--- src/rtl/pipeline_hazard_ctrl_if.sv ---
// ---------------------------------------------------------------------------
// pipeline_hazard_ctrl_if
// Bundles the dispatch-stage, exec-stage, cache and UART signals seen by the
// hazard controller, together with the pipeline controls it returns.
//
// Handshake semantics:
//   The dispatch instruction is a valid/ready transfer. issue_valid is the
//   valid side. The ready side is ~stall & ~flush & ~io_stall. The
//   instruction is accepted only in a cycle where both sides are high. While
//   it is not accepted, the dispatch stage must hold issue_valid and all
//   instruction fields stable.
//   The UART side is consumed as level signals. rx_valid means a received
//   byte is present. tx_ready means the transmitter can take a byte.
//
// Modports:
//   master - drives the instruction/status inputs, observes the controls
//   slave  - the hazard controller itself
// io_wait is a debug view of the I/O FSM state (1 = WAIT).
// ---------------------------------------------------------------------------
interface pipeline_hazard_ctrl_if;
   logic       issue_valid;
   logic [4:0] rs1;
   logic [4:0] rs2;
   logic [4:0] rs3;
   logic [2:0] uses_rs;
   logic [2:0] rs_fpu;
   logic [4:0] rd;
   logic       reg_write;
   logic       fpu_reg_write;
   logic       long_alu_en;
   logic       long_fpu_en;
   logic       branch_mispredict;
   logic       cache_busy;
   logic       input_en;
   logic       output_en;
   logic       rx_valid;
   logic       tx_ready;
   logic       stall;
   logic       flush;
   logic       io_stall;
   logic       io_wait;

   modport master (
      output issue_valid, rs1, rs2, rs3, uses_rs, rs_fpu, rd, reg_write,
             fpu_reg_write, long_alu_en, long_fpu_en, branch_mispredict,
             cache_busy, input_en, output_en, rx_valid, tx_ready,
      input  stall, flush, io_stall, io_wait
   );

   modport slave (
      input  issue_valid, rs1, rs2, rs3, uses_rs, rs_fpu, rd, reg_write,
             fpu_reg_write, long_alu_en, long_fpu_en, branch_mispredict,
             cache_busy, input_en, output_en, rx_valid, tx_ready,
      output stall, flush, io_stall, io_wait
   );
endinterface

--- src/rtl/pipeline_hazard_ctrl.sv ---
// ---------------------------------------------------------------------------
// pipeline_hazard_ctrl
// Generates stall / flush / io_stall for every pipeline register stage.
//   - Per-register countdown scoreboards detect RAW hazards on results that
//     are still in flight in the long ALU/FPU. There are 32 integer and
//     32 FP scoreboard entries.
//   - A busy counter detects the structural hazard on the non-pipelined long
//     ALU.
//   - A flush counter stretches a mispredict into FLUSH_CYCLES bubble cycles.
//   - A two-state FSM holds the pipeline while a UART in/out op waits.
// Ports:
//   clk - clock
//   rst - synchronous active-high reset
//   hz  - slave side of pipeline_hazard_ctrl_if (dispatch fields, status
//         inputs, stall/flush/io_stall outputs, io_wait debug state)
// All outputs are combinational from registered state and current inputs.
// ---------------------------------------------------------------------------
module pipeline_hazard_ctrl #(
   parameter int LONG_ALU_LAT = 4,
   parameter int LONG_FPU_LAT = 6,
   parameter int FLUSH_CYCLES = 2
) (
   input  logic                    clk,
   input  logic                    rst,
   pipeline_hazard_ctrl_if.slave   hz
);

   localparam int MAX_LAT = (LONG_ALU_LAT > LONG_FPU_LAT) ? LONG_ALU_LAT : LONG_FPU_LAT;
   localparam int CW      = $clog2(MAX_LAT + 1);
   localparam int FW      = $clog2(FLUSH_CYCLES + 1);

   // The issue cycle is the first latency cycle. A counter therefore holds
   // the number of further cycles a consumer must wait: LAT-1 after issue.
   // For example, a 4-cycle unit stalls a back-to-back reader for 3 cycles.
   localparam logic [CW-1:0] ALU_LOAD   = CW'(LONG_ALU_LAT - 1);
   localparam logic [CW-1:0] FPU_LOAD   = CW'(LONG_FPU_LAT - 1);
   localparam logic [FW-1:0] FLUSH_LOAD = FW'(FLUSH_CYCLES - 1);

   typedef enum logic {IO_IDLE = 1'b0, IO_WAIT = 1'b1} io_state_t;

   logic [CW-1:0] int_cnt [32];
   logic [CW-1:0] fp_cnt  [32];
   logic [CW-1:0] busy_cnt;
   logic [FW-1:0] flush_cnt;
   io_state_t     io_state;

   logic [4:0] rs_arr [3];
   logic       raw_haz;
   logic       struct_haz;
   logic       mem_haz;
   logic       flush_c;
   logic       io_pending;
   logic       io_stall_c;
   logic       stall_c;
   logic       accept;

   always_comb begin
      rs_arr[0] = hz.rs1;
      rs_arr[1] = hz.rs2;
      rs_arr[2] = hz.rs3;
   end

   // RAW: any read source whose selected file entry is still counting down.
   always_comb begin
      raw_haz = 1'b0;
      for (int i = 0; i < 3; i++) begin
         if (hz.issue_valid && hz.uses_rs[i]) begin
            if (hz.rs_fpu[i]) begin
               if (fp_cnt[rs_arr[i]] != '0) raw_haz = 1'b1;
            end else if (rs_arr[i] != 5'd0) begin
               if (int_cnt[rs_arr[i]] != '0) raw_haz = 1'b1;
            end
         end
      end
   end

   assign struct_haz = hz.issue_valid & hz.long_alu_en & (busy_cnt != '0);
   assign mem_haz    = hz.cache_busy;

   // Priority: rst > flush > io_stall > stall.
   assign flush_c    = ~rst & (hz.branch_mispredict | (flush_cnt != '0));
   assign io_pending = hz.issue_valid &
                       ((hz.input_en & ~hz.rx_valid) | (hz.output_en & ~hz.tx_ready));
   // The expression is the same in both FSM states. In IDLE it is the
   // triggering cycle. In WAIT it holds until the UART condition clears.
   assign io_stall_c = ~rst & ~flush_c & io_pending;
   assign stall_c    = ~rst & (raw_haz | struct_haz | mem_haz) & ~flush_c & ~io_stall_c;
   assign accept     = hz.issue_valid & ~stall_c & ~flush_c & ~io_stall_c;

   assign hz.stall    = stall_c;
   assign hz.flush    = flush_c;
   assign hz.io_stall = io_stall_c;
   assign hz.io_wait  = (io_state == IO_WAIT);

   always_ff @(posedge clk) begin
      if (rst) begin
         for (int i = 0; i < 32; i++) begin
            int_cnt[i] <= '0;
            fp_cnt[i]  <= '0;
         end
         busy_cnt  <= '0;
         flush_cnt <= '0;
         io_state  <= IO_IDLE;
      end else begin
         // Free-running countdown, independent of the pipeline controls.
         for (int i = 0; i < 32; i++) begin
            if (int_cnt[i] != '0) int_cnt[i] <= int_cnt[i] - CW'(1);
            if (fp_cnt[i] != '0)  fp_cnt[i]  <= fp_cnt[i] - CW'(1);
         end
         if (busy_cnt != '0) busy_cnt <= busy_cnt - CW'(1);

         // Loads on accepted issue override the decrement above.
         if (accept && hz.long_alu_en) begin
            busy_cnt <= ALU_LOAD;
            if (hz.reg_write && hz.rd != 5'd0) int_cnt[hz.rd] <= ALU_LOAD;
         end
         if (accept && hz.long_fpu_en) begin
            if (hz.fpu_reg_write)
               fp_cnt[hz.rd] <= FPU_LOAD;
            else if (hz.reg_write && hz.rd != 5'd0)
               int_cnt[hz.rd] <= FPU_LOAD;
         end

         // A mispredict flushes combinationally in its own cycle. The counter
         // covers the remaining bubble cycles. A new mispredict reloads it.
         if (hz.branch_mispredict)
            flush_cnt <= FLUSH_LOAD;
         else if (flush_cnt != '0)
            flush_cnt <= flush_cnt - FW'(1);

         case (io_state)
            IO_IDLE: if (io_pending && !flush_c) io_state <= IO_WAIT;
            IO_WAIT: if (flush_c || !io_pending) io_state <= IO_IDLE;
            default: io_state <= IO_IDLE;
         endcase
      end
   end

endmodule

--- src/flat_wrapper.sv ---
// flat-port wrapper written by rule: the top's interface ports become plain ports
module pipeline_hazard_ctrl_flat 
#(
   parameter int LONG_ALU_LAT = 4,
   parameter int LONG_FPU_LAT = 6,
   parameter int FLUSH_CYCLES = 2
)
  (clk, rst, hz_issue_valid, hz_rs1, hz_rs2, hz_rs3, hz_uses_rs, hz_rs_fpu, hz_rd, hz_reg_write, hz_fpu_reg_write, hz_long_alu_en, hz_long_fpu_en, hz_branch_mispredict, hz_cache_busy, hz_input_en, hz_output_en, hz_rx_valid, hz_tx_ready, hz_stall, hz_flush, hz_io_stall, hz_io_wait);
  pipeline_hazard_ctrl_if hz_i ();
  input  logic clk;
  input  logic rst;
  input wire logic [$bits(hz_i.issue_valid)-1:0] hz_issue_valid;
  input wire logic [$bits(hz_i.rs1)-1:0] hz_rs1;
  input wire logic [$bits(hz_i.rs2)-1:0] hz_rs2;
  input wire logic [$bits(hz_i.rs3)-1:0] hz_rs3;
  input wire logic [$bits(hz_i.uses_rs)-1:0] hz_uses_rs;
  input wire logic [$bits(hz_i.rs_fpu)-1:0] hz_rs_fpu;
  input wire logic [$bits(hz_i.rd)-1:0] hz_rd;
  input wire logic [$bits(hz_i.reg_write)-1:0] hz_reg_write;
  input wire logic [$bits(hz_i.fpu_reg_write)-1:0] hz_fpu_reg_write;
  input wire logic [$bits(hz_i.long_alu_en)-1:0] hz_long_alu_en;
  input wire logic [$bits(hz_i.long_fpu_en)-1:0] hz_long_fpu_en;
  input wire logic [$bits(hz_i.branch_mispredict)-1:0] hz_branch_mispredict;
  input wire logic [$bits(hz_i.cache_busy)-1:0] hz_cache_busy;
  input wire logic [$bits(hz_i.input_en)-1:0] hz_input_en;
  input wire logic [$bits(hz_i.output_en)-1:0] hz_output_en;
  input wire logic [$bits(hz_i.rx_valid)-1:0] hz_rx_valid;
  input wire logic [$bits(hz_i.tx_ready)-1:0] hz_tx_ready;
  output wire logic [$bits(hz_i.stall)-1:0] hz_stall;
  output wire logic [$bits(hz_i.flush)-1:0] hz_flush;
  output wire logic [$bits(hz_i.io_stall)-1:0] hz_io_stall;
  output wire logic [$bits(hz_i.io_wait)-1:0] hz_io_wait;
  assign hz_i.issue_valid = hz_issue_valid;
  assign hz_i.rs1 = hz_rs1;
  assign hz_i.rs2 = hz_rs2;
  assign hz_i.rs3 = hz_rs3;
  assign hz_i.uses_rs = hz_uses_rs;
  assign hz_i.rs_fpu = hz_rs_fpu;
  assign hz_i.rd = hz_rd;
  assign hz_i.reg_write = hz_reg_write;
  assign hz_i.fpu_reg_write = hz_fpu_reg_write;
  assign hz_i.long_alu_en = hz_long_alu_en;
  assign hz_i.long_fpu_en = hz_long_fpu_en;
  assign hz_i.branch_mispredict = hz_branch_mispredict;
  assign hz_i.cache_busy = hz_cache_busy;
  assign hz_i.input_en = hz_input_en;
  assign hz_i.output_en = hz_output_en;
  assign hz_i.rx_valid = hz_rx_valid;
  assign hz_i.tx_ready = hz_tx_ready;
  assign hz_stall = hz_i.stall;
  assign hz_flush = hz_i.flush;
  assign hz_io_stall = hz_i.io_stall;
  assign hz_io_wait = hz_i.io_wait;
  pipeline_hazard_ctrl #(.LONG_ALU_LAT(LONG_ALU_LAT), .LONG_FPU_LAT(LONG_FPU_LAT), .FLUSH_CYCLES(FLUSH_CYCLES)) u_core (.clk(clk), .rst(rst), .hz(hz_i));
endmodule
--- config.mk ---
export PLATFORM = ihp-sg13g2
export DESIGN_NAME = pipeline_hazard_ctrl_flat
export DESIGN_NICKNAME = d
export VERILOG_FILES = /design/src/rtl/pipeline_hazard_ctrl_if.sv /design/src/rtl/pipeline_hazard_ctrl.sv /design/src/flat_wrapper.sv
export SDC_FILE = /design/constraint.sdc
export NUM_CORES = 1
export LEC_CHECK = 0
export BUFFER_PORTS_ARGS = -buffer_cell sg13g2_buf_2
export CELL_PAD_IN_SITES_DETAIL_PLACEMENT = 1
export CELL_PAD_IN_SITES_GLOBAL_PLACEMENT = 2
export CORE_MARGIN = 20
export CORE_UTILIZATION = 42
export CTS_BUF_LIST = sg13g2_buf_16
export CTS_CLUSTER_SIZE = 6
export DETAILED_ROUTE_END_ITERATION = 12
export PLACE_DENSITY = 0.9
export SYNTH_ARGS = -nofsm -noshare
export SYNTH_HDL_FRONTEND = slang
export SYNTH_SLANG_ARGS = --single-unit
--- constraint.sdc ---
create_clock -name clk -period 2.3 [get_ports clk]
set_input_delay 0.46 -clock clk [delete_from_list [all_inputs] [get_ports clk]]
set_output_delay 0.46 -clock clk [all_outputs]
set_load 0.03 [all_outputs]
Word level (Yosys, flattened, before mapping)
Memories as Yosys holds them, arrays and structs flattened. Index checks and enable logic that the tools add are counted.

Register bits: 6. Bits in latches: 0. Bits in writable memories: 192. ROM bits: 0. Bits of input ports: 39. Output and inout port bits: 4. Memories: 2.

Memories: u_core.fp_cnt (words 32, bits a word 3, read ports 35, clocked after memory_dff 0, wr ports 33, line pipeline_hazard_ctrl.sv:42) `logic [CW-1:0] fp_cnt [32];`; u_core.int_cnt (words 32, bits a word 3, read ports 35, clocked after memory_dff 0, wr ports 33, line pipeline_hazard_ctrl.sv:41) `logic [CW-1:0] int_cnt [32];`.

$add $sub $neg: 66. Multiply operators: 0. Divide/modulo/power cells: 0. $lt $le $gt $ge: 0. Eq/ne operators: 0. Shifts and indexed selects: 0. Muxes and demuxes: 293. Bitwise operators: 90. Reductions and logical operators: 90.

Operator list (count): $mux 1 (225); $reduce_bool 3->1 (71); $mux 3 (65); $sub 3x1->3 const B (65); $or 1x1->1 (69); $reduce_bool 5->1 (4); $and 1x1->1 (14); $logic_and 1x1->1 (7); $not 1->1 (7); $reduce_bool 2->1 (3); $mux 2 (2); $reduce_or 2->1 (2); $logic_not 1->1 (2); $pmux 1 s2 (1); $sub 2x1->2 const B (1); $logic_or 1x1->1 (1).

Longest topological paths before layout
Gate-level depths: netlist of the first run. An unclocked memory read counts as a cell.

Depth after elaboration: 28. Gate-level depth with buffers: 15. Depth with buffers taken out: 9.

Worst setup path before layout of the first run
OpenSTA, ideal clock, no wires.

Path type: input-to-output. Start: in hz_rs3[0]. End: out hz_stall. Arrival time: 1.791 ns. Required time: 1.840 ns. Slack: 0.049 ns. Stages on the path: 12. Path buffers: 4. Path through: buf_4 inv_2 mux4_1 mux2_1 a22oi_1 nand4_1 nand3b_1 a221oi_1 buf_2 buf_8 buf_2 nor2b_1.

Longest elaborated chain between the ends: 11. Elaborated cells between the ends (all ways): 15. Classes of those cells: mux: 5; bitwise: 5; reduce/logical: 3; memory: 2.

RTL lines: start: declaration (line flat_wrapper.sv:15) `input wire logic [$bits(hz_i.rs3)-1:0] hz_rs3;`; $mem_v2 32x3; $reduce_bool 3->1 (line pipeline_hazard_ctrl.sv:71) `if (int_cnt[rs_arr[i]] != '0) raw_haz = 1'b1;`; $mux 1 (line pipeline_hazard_ctrl.sv:71); $mux 1 (line pipeline_hazard_ctrl.sv:70) `end else if (rs_arr[i] != 5'd0) begin`; $mux 1 (*) (line pipeline_hazard_ctrl.sv:68) `if (hz.rs_fpu[i]) begin`; $mux 1 (*) (line pipeline_hazard_ctrl.sv:67) `if (hz.issue_valid && hz.uses_rs[i]) begin`; $or 1x1->1 (*) (2 in series) (line pipeline_hazard_ctrl.sv:87) `assign stall_c = ~rst & (raw_haz | struct_haz | mem_haz) & ~flush_c & ~io_stall_c;`; $and 1x1->1 (*) (3 in series) (line pipeline_hazard_ctrl.sv:87); end: declaration (line flat_wrapper.sv:29) `output wire logic [$bits(hz_i.stall)-1:0] hz_stall;`.

Every way passes the cells marked *; elsewhere a longest branch is shown, timed or not.

Worst setup path in the final report of the first run
Start: in hz_rs2[0]. End: out hz_stall.

Longest elaborated chain between the ends: 15. Elaborated cells between the ends (all ways): 20. Classes of those cells: mux: 10; bitwise: 5; reduce/logical: 3; memory: 2.

RTL lines: start: declaration (line flat_wrapper.sv:14) `input wire logic [$bits(hz_i.rs2)-1:0] hz_rs2;`; $mem_v2 32x3; $reduce_bool 3->1 (line pipeline_hazard_ctrl.sv:71); $mux 1 (line pipeline_hazard_ctrl.sv:71); $mux 1 (line pipeline_hazard_ctrl.sv:70); $mux 1 (*) (line pipeline_hazard_ctrl.sv:68); $mux 1 (*) (line pipeline_hazard_ctrl.sv:67); $mux 1 (line pipeline_hazard_ctrl.sv:71); $mux 1 (line pipeline_hazard_ctrl.sv:70); $mux 1 (line pipeline_hazard_ctrl.sv:68); $mux 1 (*) (line pipeline_hazard_ctrl.sv:67); $or 1x1->1 (*) (2 in series) (line pipeline_hazard_ctrl.sv:87); $and 1x1->1 (*) (3 in series) (line pipeline_hazard_ctrl.sv:87).

Marks and branches as above.

==> results of run 1 <==
## worst max-delay path: stages
cell,delay [ps]
buf_4,80
buf_8,90
mux4_1,240
nand2_1,50
o21ai_1,130
o21ai_1,140
nand3_1,140
a221oi_1,180
buf_2,140
buf_8,80
nor2b_2,30
buf_8,80
## power by group through the flow
| stage | clock network [uW] | logic, uW | registers (uW) |
|---|---|---|---|
| floorplan | 0 | 398 | 4690 |
| global placement | 0 | 611 | 4690 |
| detailed placement | 0 | 621 | 4690 |
| CTS | 4420 | 660 | 4660 |
| global route | 4560 | 749 | 4660 |
| finish | 4410 | 697 | 4660 |
## state kept, by name (all words and copies together) (netlist names)
signal,count
u_core.hz.io_wait,1
u_core.int_cnt,93
u_core.fp_cnt,96
u_core.flush_cnt,2
u_core.busy_cnt,3
## how the worst min path moves through the flow
| stage | start | end | slack, ps | cells past startpoint |
|---|---|---|---|---|
| final | u_core.flush_cnt[1] | u_core.flush_cnt[1] | 300 | 1 |
| after global routing | u_core.flush_cnt[1] | u_core.flush_cnt[1] | 310 | 1 |
| after CTS | u_core.flush_cnt[1] | u_core.flush_cnt[1] | 300 | 1 |
| after detailed placement | u_core.flush_cnt[1] | u_core.flush_cnt[1] | 290 | 1 |
| after global placement | u_core.flush_cnt[1] | u_core.flush_cnt[1] | 280 | 1 |
| after floorplan | u_core.flush_cnt[1] | u_core.flush_cnt[1] | 270 | 1 |
## cell usage in the layout (no fill, tap or decap), types with 3 or more instances in the layout
| cell | count |
|---|---|
| nand3b_1 | 60 |
| nor3_2 | 46 |
| or3_1 | 46 |
| buf_2 | 83 |
| nand2_1 | 171 |
| nor3_1 | 61 |
| nand3_1 | 36 |
| a221oi_1 | 44 |
| tiehi | 195 |
| dfrbpq_2 | 10 |
| and3_1 | 5 |
| inv_1 | 20 |
| buf_4 | 19 |
| and2_1 | 17 |
| nor4_1 | 13 |
| buf_16 | 54 |
| a22oi_1 | 22 |
| inv_4 | 3 |
| nor2b_2 | 3 |
| mux2_1 | 15 |
| mux4_1 | 22 |
| nor2b_1 | 24 |
| inv_2 | 3 |
| nor2_1 | 149 |
| nand4_1 | 6 |
| buf_8 | 46 |
| dfrbpq_1 | 185 |
| o21ai_1 | 163 |
| nand2b_1 | 13 |
| a21oi_1 | 124 |
| nor4_2 | 8 |
| buf_1 | 141 |
| a21o_1 | 33 |
| or2_1 | 22 |
## layer usage
layer	vias up	share of wire, %	global-route usage (%)
Metal1	6005	-	-
Metal4	9	5.0	0.789
Metal2	5858	50	27.6
Metal5	-	0.11	0
Metal3	440	45	18.5
## Yosys cell counts, types with 19 or more instances
library cell  number
a21oi_1          125
buf_2             20
a21o_1            33
buf_1             48
a22oi_1           22
buf_8             19
nor2_1           149
or2_1             22
a221oi_1          44
o21ai_1          163
dfrbpq_1         195
or3_1             46
nor3_1            66
nor3_2            41
nor2b_1           26
nand2_1          172
mux4_1            22
nand3_1           36
nand3b_1          60
## kinds of logic (layout without fill, tap and decap cells)
family	after synthesis	in the layout
simple gates	683	683
compound gates	387	387
flops	195	195
buf+inv	134	369
mux	37	37
other cells	1	195
## timing repair
item	CTS	global route
pin swaps	32	25
setup endpoints to repair	1	188
setup buffers	23	23
hold buffers	0	0
gates resized for setup	26	26
cloned	0	0
## cell type report
class,count,area [um^2]
clock inverter,3,16.3
fill,3539,24300
clock buffer,49,2220
inverter,23,147
timing repair buffer,294,3360
tie,195,1420
multi-input combinational,1107,11500
sequential,195,9570
## metrics by stage
step                setup WS [ps]  area, um^2  hold slack [ps]
floorplan                    48.9       24000              270
global placement             -248       25200              279
detailed placement           -229       25200              292
CTS                       0.00921       27900              299
global route                 -116       28300              311
finish                      -24.7       28300              296
==> impl_results.md, run 1 <==
- Status: finished with violations
- Failing checks: fanout limit, setup timing
- Hold Fails Final Rpt: 0
- Clock power share: 45.1%
- Die W: 272 um
- Worst EP required: 1840 ps
- I/O pins: 43
- Psw: 1750 uW
- Tot Pwr: 9760 uW
- Post-Synthesis Cells: 1437
- Syn_area_per_cell: 15.8 um^2
- Post-synth design cell area: 22600 um^2
- Clk slew on worst S/H paths: 20 ps
- Final Non-Filler Cells: 1866
- First-pass GRT wire length: 96100 um
- Distinct cells, synth: 33
- Yosys top cell area share: 42.2%
- Dpl hpwl: 49300 um
- DRT iter0 DRCs: 841
- H-tree Lvls: 5
- Tapcells: 0
- Synthesis warning total: 1
- WL Metal2: 32400 um
- Pwr/cell area: 345 nW/um^2
- Gate power share: 7.1%
- RSZ-0062 raised after global routing: yes
- Ys flop type: dfrbpq_1
- Max_slew headroom: 81.4%
- R2r endpoint: u_core.fp_cnt[2][2]
- Die Ht: 272 um
- F_max: 0.430 GHz
- Max-fanout violation count: 1
- R2R Setup Slk: 40 ps
- Final Setup Violations: 1
- Minimum clock period: 2320 ps
- Initial antenna violation count: 0
- P_int: 8010 uW
- NumNets Final: 1904
- Rows: 60
- Total global routing overflow: 0
- Register area share after synthesis: 42.2%
- Share of cells above drive strength 1: 15.0%
- Clk buf depth: 3
- Net Sw Frac: 17.9%
- Vias in the first global route: 12500
- Final WL: 64900 um
- Total core area: 52600 um^2
- Compound-Gate Fraction of Synth Area: 17.3%
- Slew Limit Fails: 0
- Per-cell routed wire length: 34.8 um
- Critical Path End: hz_stall
- Most area-hungry cell type in the Yosys netlist: dfrbpq_1
- Lkg Pwr: 1.52 uW
- Vias: 12300
- Flops & latches, synth: 195
- Tcrit/Tclk final: 101%
- Inst Count DP: 1768
- GP Congestion: 0.521
- Worst setup margin: -24.7 ps
- R2R Path Start: u_core.int_cnt[5][2]
- Largest family of logic cells by synthesized area: simple AND/OR/NAND/NOR gates
- Metal4 wire length: 3230 um
- Final Util: 53.8%
- Total track usage: 11.5%
- Vias per cell: 6.60
- Largest net degree at the start of global routing: 17
- Final ANT Viol Nets: 0
- Crit path DAT: 1860 ps
- DRC viols: 0
- Clock sink total: 195
- Clock Latency Late Sink: 290 ps
- Slew @ Worst Pin: 466 ps
- XOR/XNOR Fraction of Synth Area: 0%
- Initial Utilization: 43.1%
- CTS tree: built
- Die Footprint: 74100 um^2
- Tightest Hold Check Type: reg -> reg
- TNS Setup: -24.7 ps
- Kind of critical path: in -> out
- Drt pass-1 iters: 5
- Root Buffer Master: buf_16
- Worst VDD drop: 6.83 mV
- Synth top area cells: dfrbpq_1, o21ai_1, nand2_1
- Setup crit start: hz_rs2[0]
- Crit-path max FO: 8
- Maxcap violations: 0
- Flop pwr share: 47.7%
- CP Capture Type: output pin
- R2R cell count: 15
- TritonCTS Buffers: 49
- P&R area growth vs syn: 24.9%
- Mux share of post-synthesis cell area: 4.91%
- Simple-gate share of the synthesized area: 28.3%
- Clock skew: 8.27 ps
- Port Buffers: 42
- Critical path startpoint category: primary input
- # diodes: 0
- Metal3 WL post-DR: 29100 um
Note: power is estimated with default switching activity, not from simulation.
==> run 2: changes to the inputs <==
--- a/config.mk
+++ b/config.mk
@@ -14,6 +14,7 @@
 export CTS_CLUSTER_SIZE = 6
 export DETAILED_ROUTE_END_ITERATION = 12
 export PLACE_DENSITY = 0.9
+export SETUP_SLACK_MARGIN = 0.5
 export SYNTH_ARGS = -nofsm -noshare
 export SYNTH_HDL_FRONTEND = slang
 export SYNTH_SLANG_ARGS = --single-unit
==> impl_results.md, run 2 (synthesis gave the netlist of run 1 again) <==
- F_max: 0.422 GHz
- Slew Limit Fails: 0
- H-tree Lvls: 5
- Share of cells above drive strength 1: 18.5%
- Die Ht: 272 um
- Clk buf depth: 3
- Clock sink total: 195
- Hold_buf cts: 0
- WHS Path Cells: 1
- TritonCTS Buffers: 49
- Kind of critical path: in -> out
- I/O pins: 43
- Pwr/cell area: 332 nW/um^2
- Per-cell routed wire length: 35.6 um
- Port Buffers: 42
- Initial antenna violation count: 0
- Max incr delay on CP: 250 ps
- Drt pass-1 iters: 7
- RSZ-0062 raised after global routing: yes
- Hold Slack: 299 ps
- Max-fanout violation count: 1
- First-pass GRT wire length: 96300 um
- Status: finished with violations
- Final WL: 66000 um
- Final ANT Viol Nets: 0
- Vias: 12500
- Die Footprint: 74100 um^2
- Worst setup margin: -67.1 ps
- Hold Fails Final Rpt: 0
- Tightest Hold Check Type: reg -> reg
- Most frequent cells in the layout: tiehi, dfrbpq_1, nand2_1
- Largest regs: u_core.fp_cnt (96), u_core.int_cnt (93), u_core.busy_cnt (3)
- Rows: 60
- Final instance area: 29600 um^2
- Fillers: 3411
- Dpl hpwl: 47900 um
- Slowest CP cell: nor2_1
- R2R cell count: 16
- Worst hold start: u_core.flush_cnt[1]
- Crit path DAT: 1910 ps
- Failing checks: fanout limit, setup timing
- Slew @ Worst Pin: 455 ps
- Max reg flops: 96
- Lkg Pwr: 1.47 uW
- Critical Path, Cell by Cell: buf_2, nor2_1, nor2b_1, nor4_1, nor4_1, a21oi_1, o21ai_1, a221oi_1, buf_2, buf_8, nor2b_2, buf_8
- Clock skew: 23.9 ps
- Clock Latency Late Sink: 310 ps
- Reg with most FFs: u_core.fp_cnt
- Final Setup Violations: 22
- DP Area: 25100 um^2
- Vias in the first global route: 12500
- Total core area: 52600 um^2
- Tapcells: 0
- Most common cell after layout, fill and taps aside: tiehi
- Worst VDD drop: 8.89 mV
- Initial Utilization: 43.1%
- P&R area growth vs syn: 30.8%
- Max_slew headroom: 81.8%
- Maxcap violations: 0
- CP Capture Type: output pin
- R2R Path Start: u_core.fp_cnt[1][0]
- NumNets Final: 1894
- Total track usage: 11.4%
- Crit-path max FO: 8
- Clk slew on worst S/H paths: 20 ps
- Setup crit start: hz_rs1[0]
- Die W: 272 um
- Tcrit/Tclk final: 103%
- # diodes: 0
- Worst EP required: 1840 ps
- DRT iter0 DRCs: 709
- Total global routing overflow: 0
- Vias per cell: 6.71
- DRC viols: 0
- Largest net degree at the start of global routing: 17
- CTS tree: built
- Minimum clock period: 2370 ps
- GP Congestion: 0.530
- DP Worst Slack: -174 ps
- Critical path startpoint category: primary input
- Root Buffer Master: buf_16
-- run 2: cell count changes in the layout (fill, tap and decap cells not counted), moves of 3 or more --
cell / change
buf_1: -8
buf_4: -10
dfrbpq_2: +7
a21oi_1: -50
buf_8: +3
a21oi_2: +50
dfrbpq_1: -7
buf_2: -25
buf_16: +30
nor2_1: -3
nor2_2: +3
-- run 2: final timing paths --
path,to,slack (ps)
worst min-delay path,u_core.flush_cnt[1],300
worst max register to register,u_core.int_cnt[3][0],0
worst max-delay path,hz_stall,-70
worst min register to register,u_core.flush_cnt[1],300
-- run 2: area by class of cell --
cell class / instances / area [um^2] / area share, %
Clock buffer: 49 / 2220 / 7.50
Clock inverter: 3 / 16.3 / 0.0551
Inverter: 23 / 156 / 0.527
Multi-Input combinational cell: 1107 / 11900 / 40.0
Sequential cell: 195 / 9580 / 32.4
Tie cell: 195 / 1420 / 4.78
Timing Repair Buffer: 284 / 4370 / 14.7
-- run 2: worst max-delay path: cells and delay by family --
kind	cells	cell delay (ps)
AO/OA/AOI/OAI	3	290
buffers and inverters	4	410
AND/OR/NAND/NOR	5	730
-- run 2: repair_timing --
| action | in CTS | in global routing |
|---|---|---|
| setup buffers | 52 | 20 |
| pin swaps | 46 | 42 |
| resized for setup | 93 | 69 |
| setup endpoints to repair | 193 | 193 |
| gates cloned | 0 | 0 |
-- run 2: per-stage QoR --
stage               power (uW)  instances  TNS (ps)  util, %
finish                    9840       1856      -381     56.3
global route             10100       1856    -10890     56.3
CTS                       9750       1836     -6.81     54.7
detailed placement        5300       1732    -20190     47.7
global placement          5290       1732    -14410     47.7
floorplan                 5120       1631         0        -
-- run 2: metal layers --
metal | share of wire (%) | vias up | routed length (um) | global-route usage [%]
Metal1 | - | 5992 | - | -
Metal2 | 50 | 5971 | 33300 | 27.7
Metal3 | 44 | 483 | 29100 | 18.6
Metal4 | 5.5 | 12 | 3610 | 0.304
Metal5 | 0.059 | - | 39 | 0
-- run 2: where the power goes --
part | total [uW] | switching, uW | internal (uW)
clock network | 4400 | 1310 | 3090
registers | 4660 | 20.5 | 4640
logic | 774 | 440 | 334
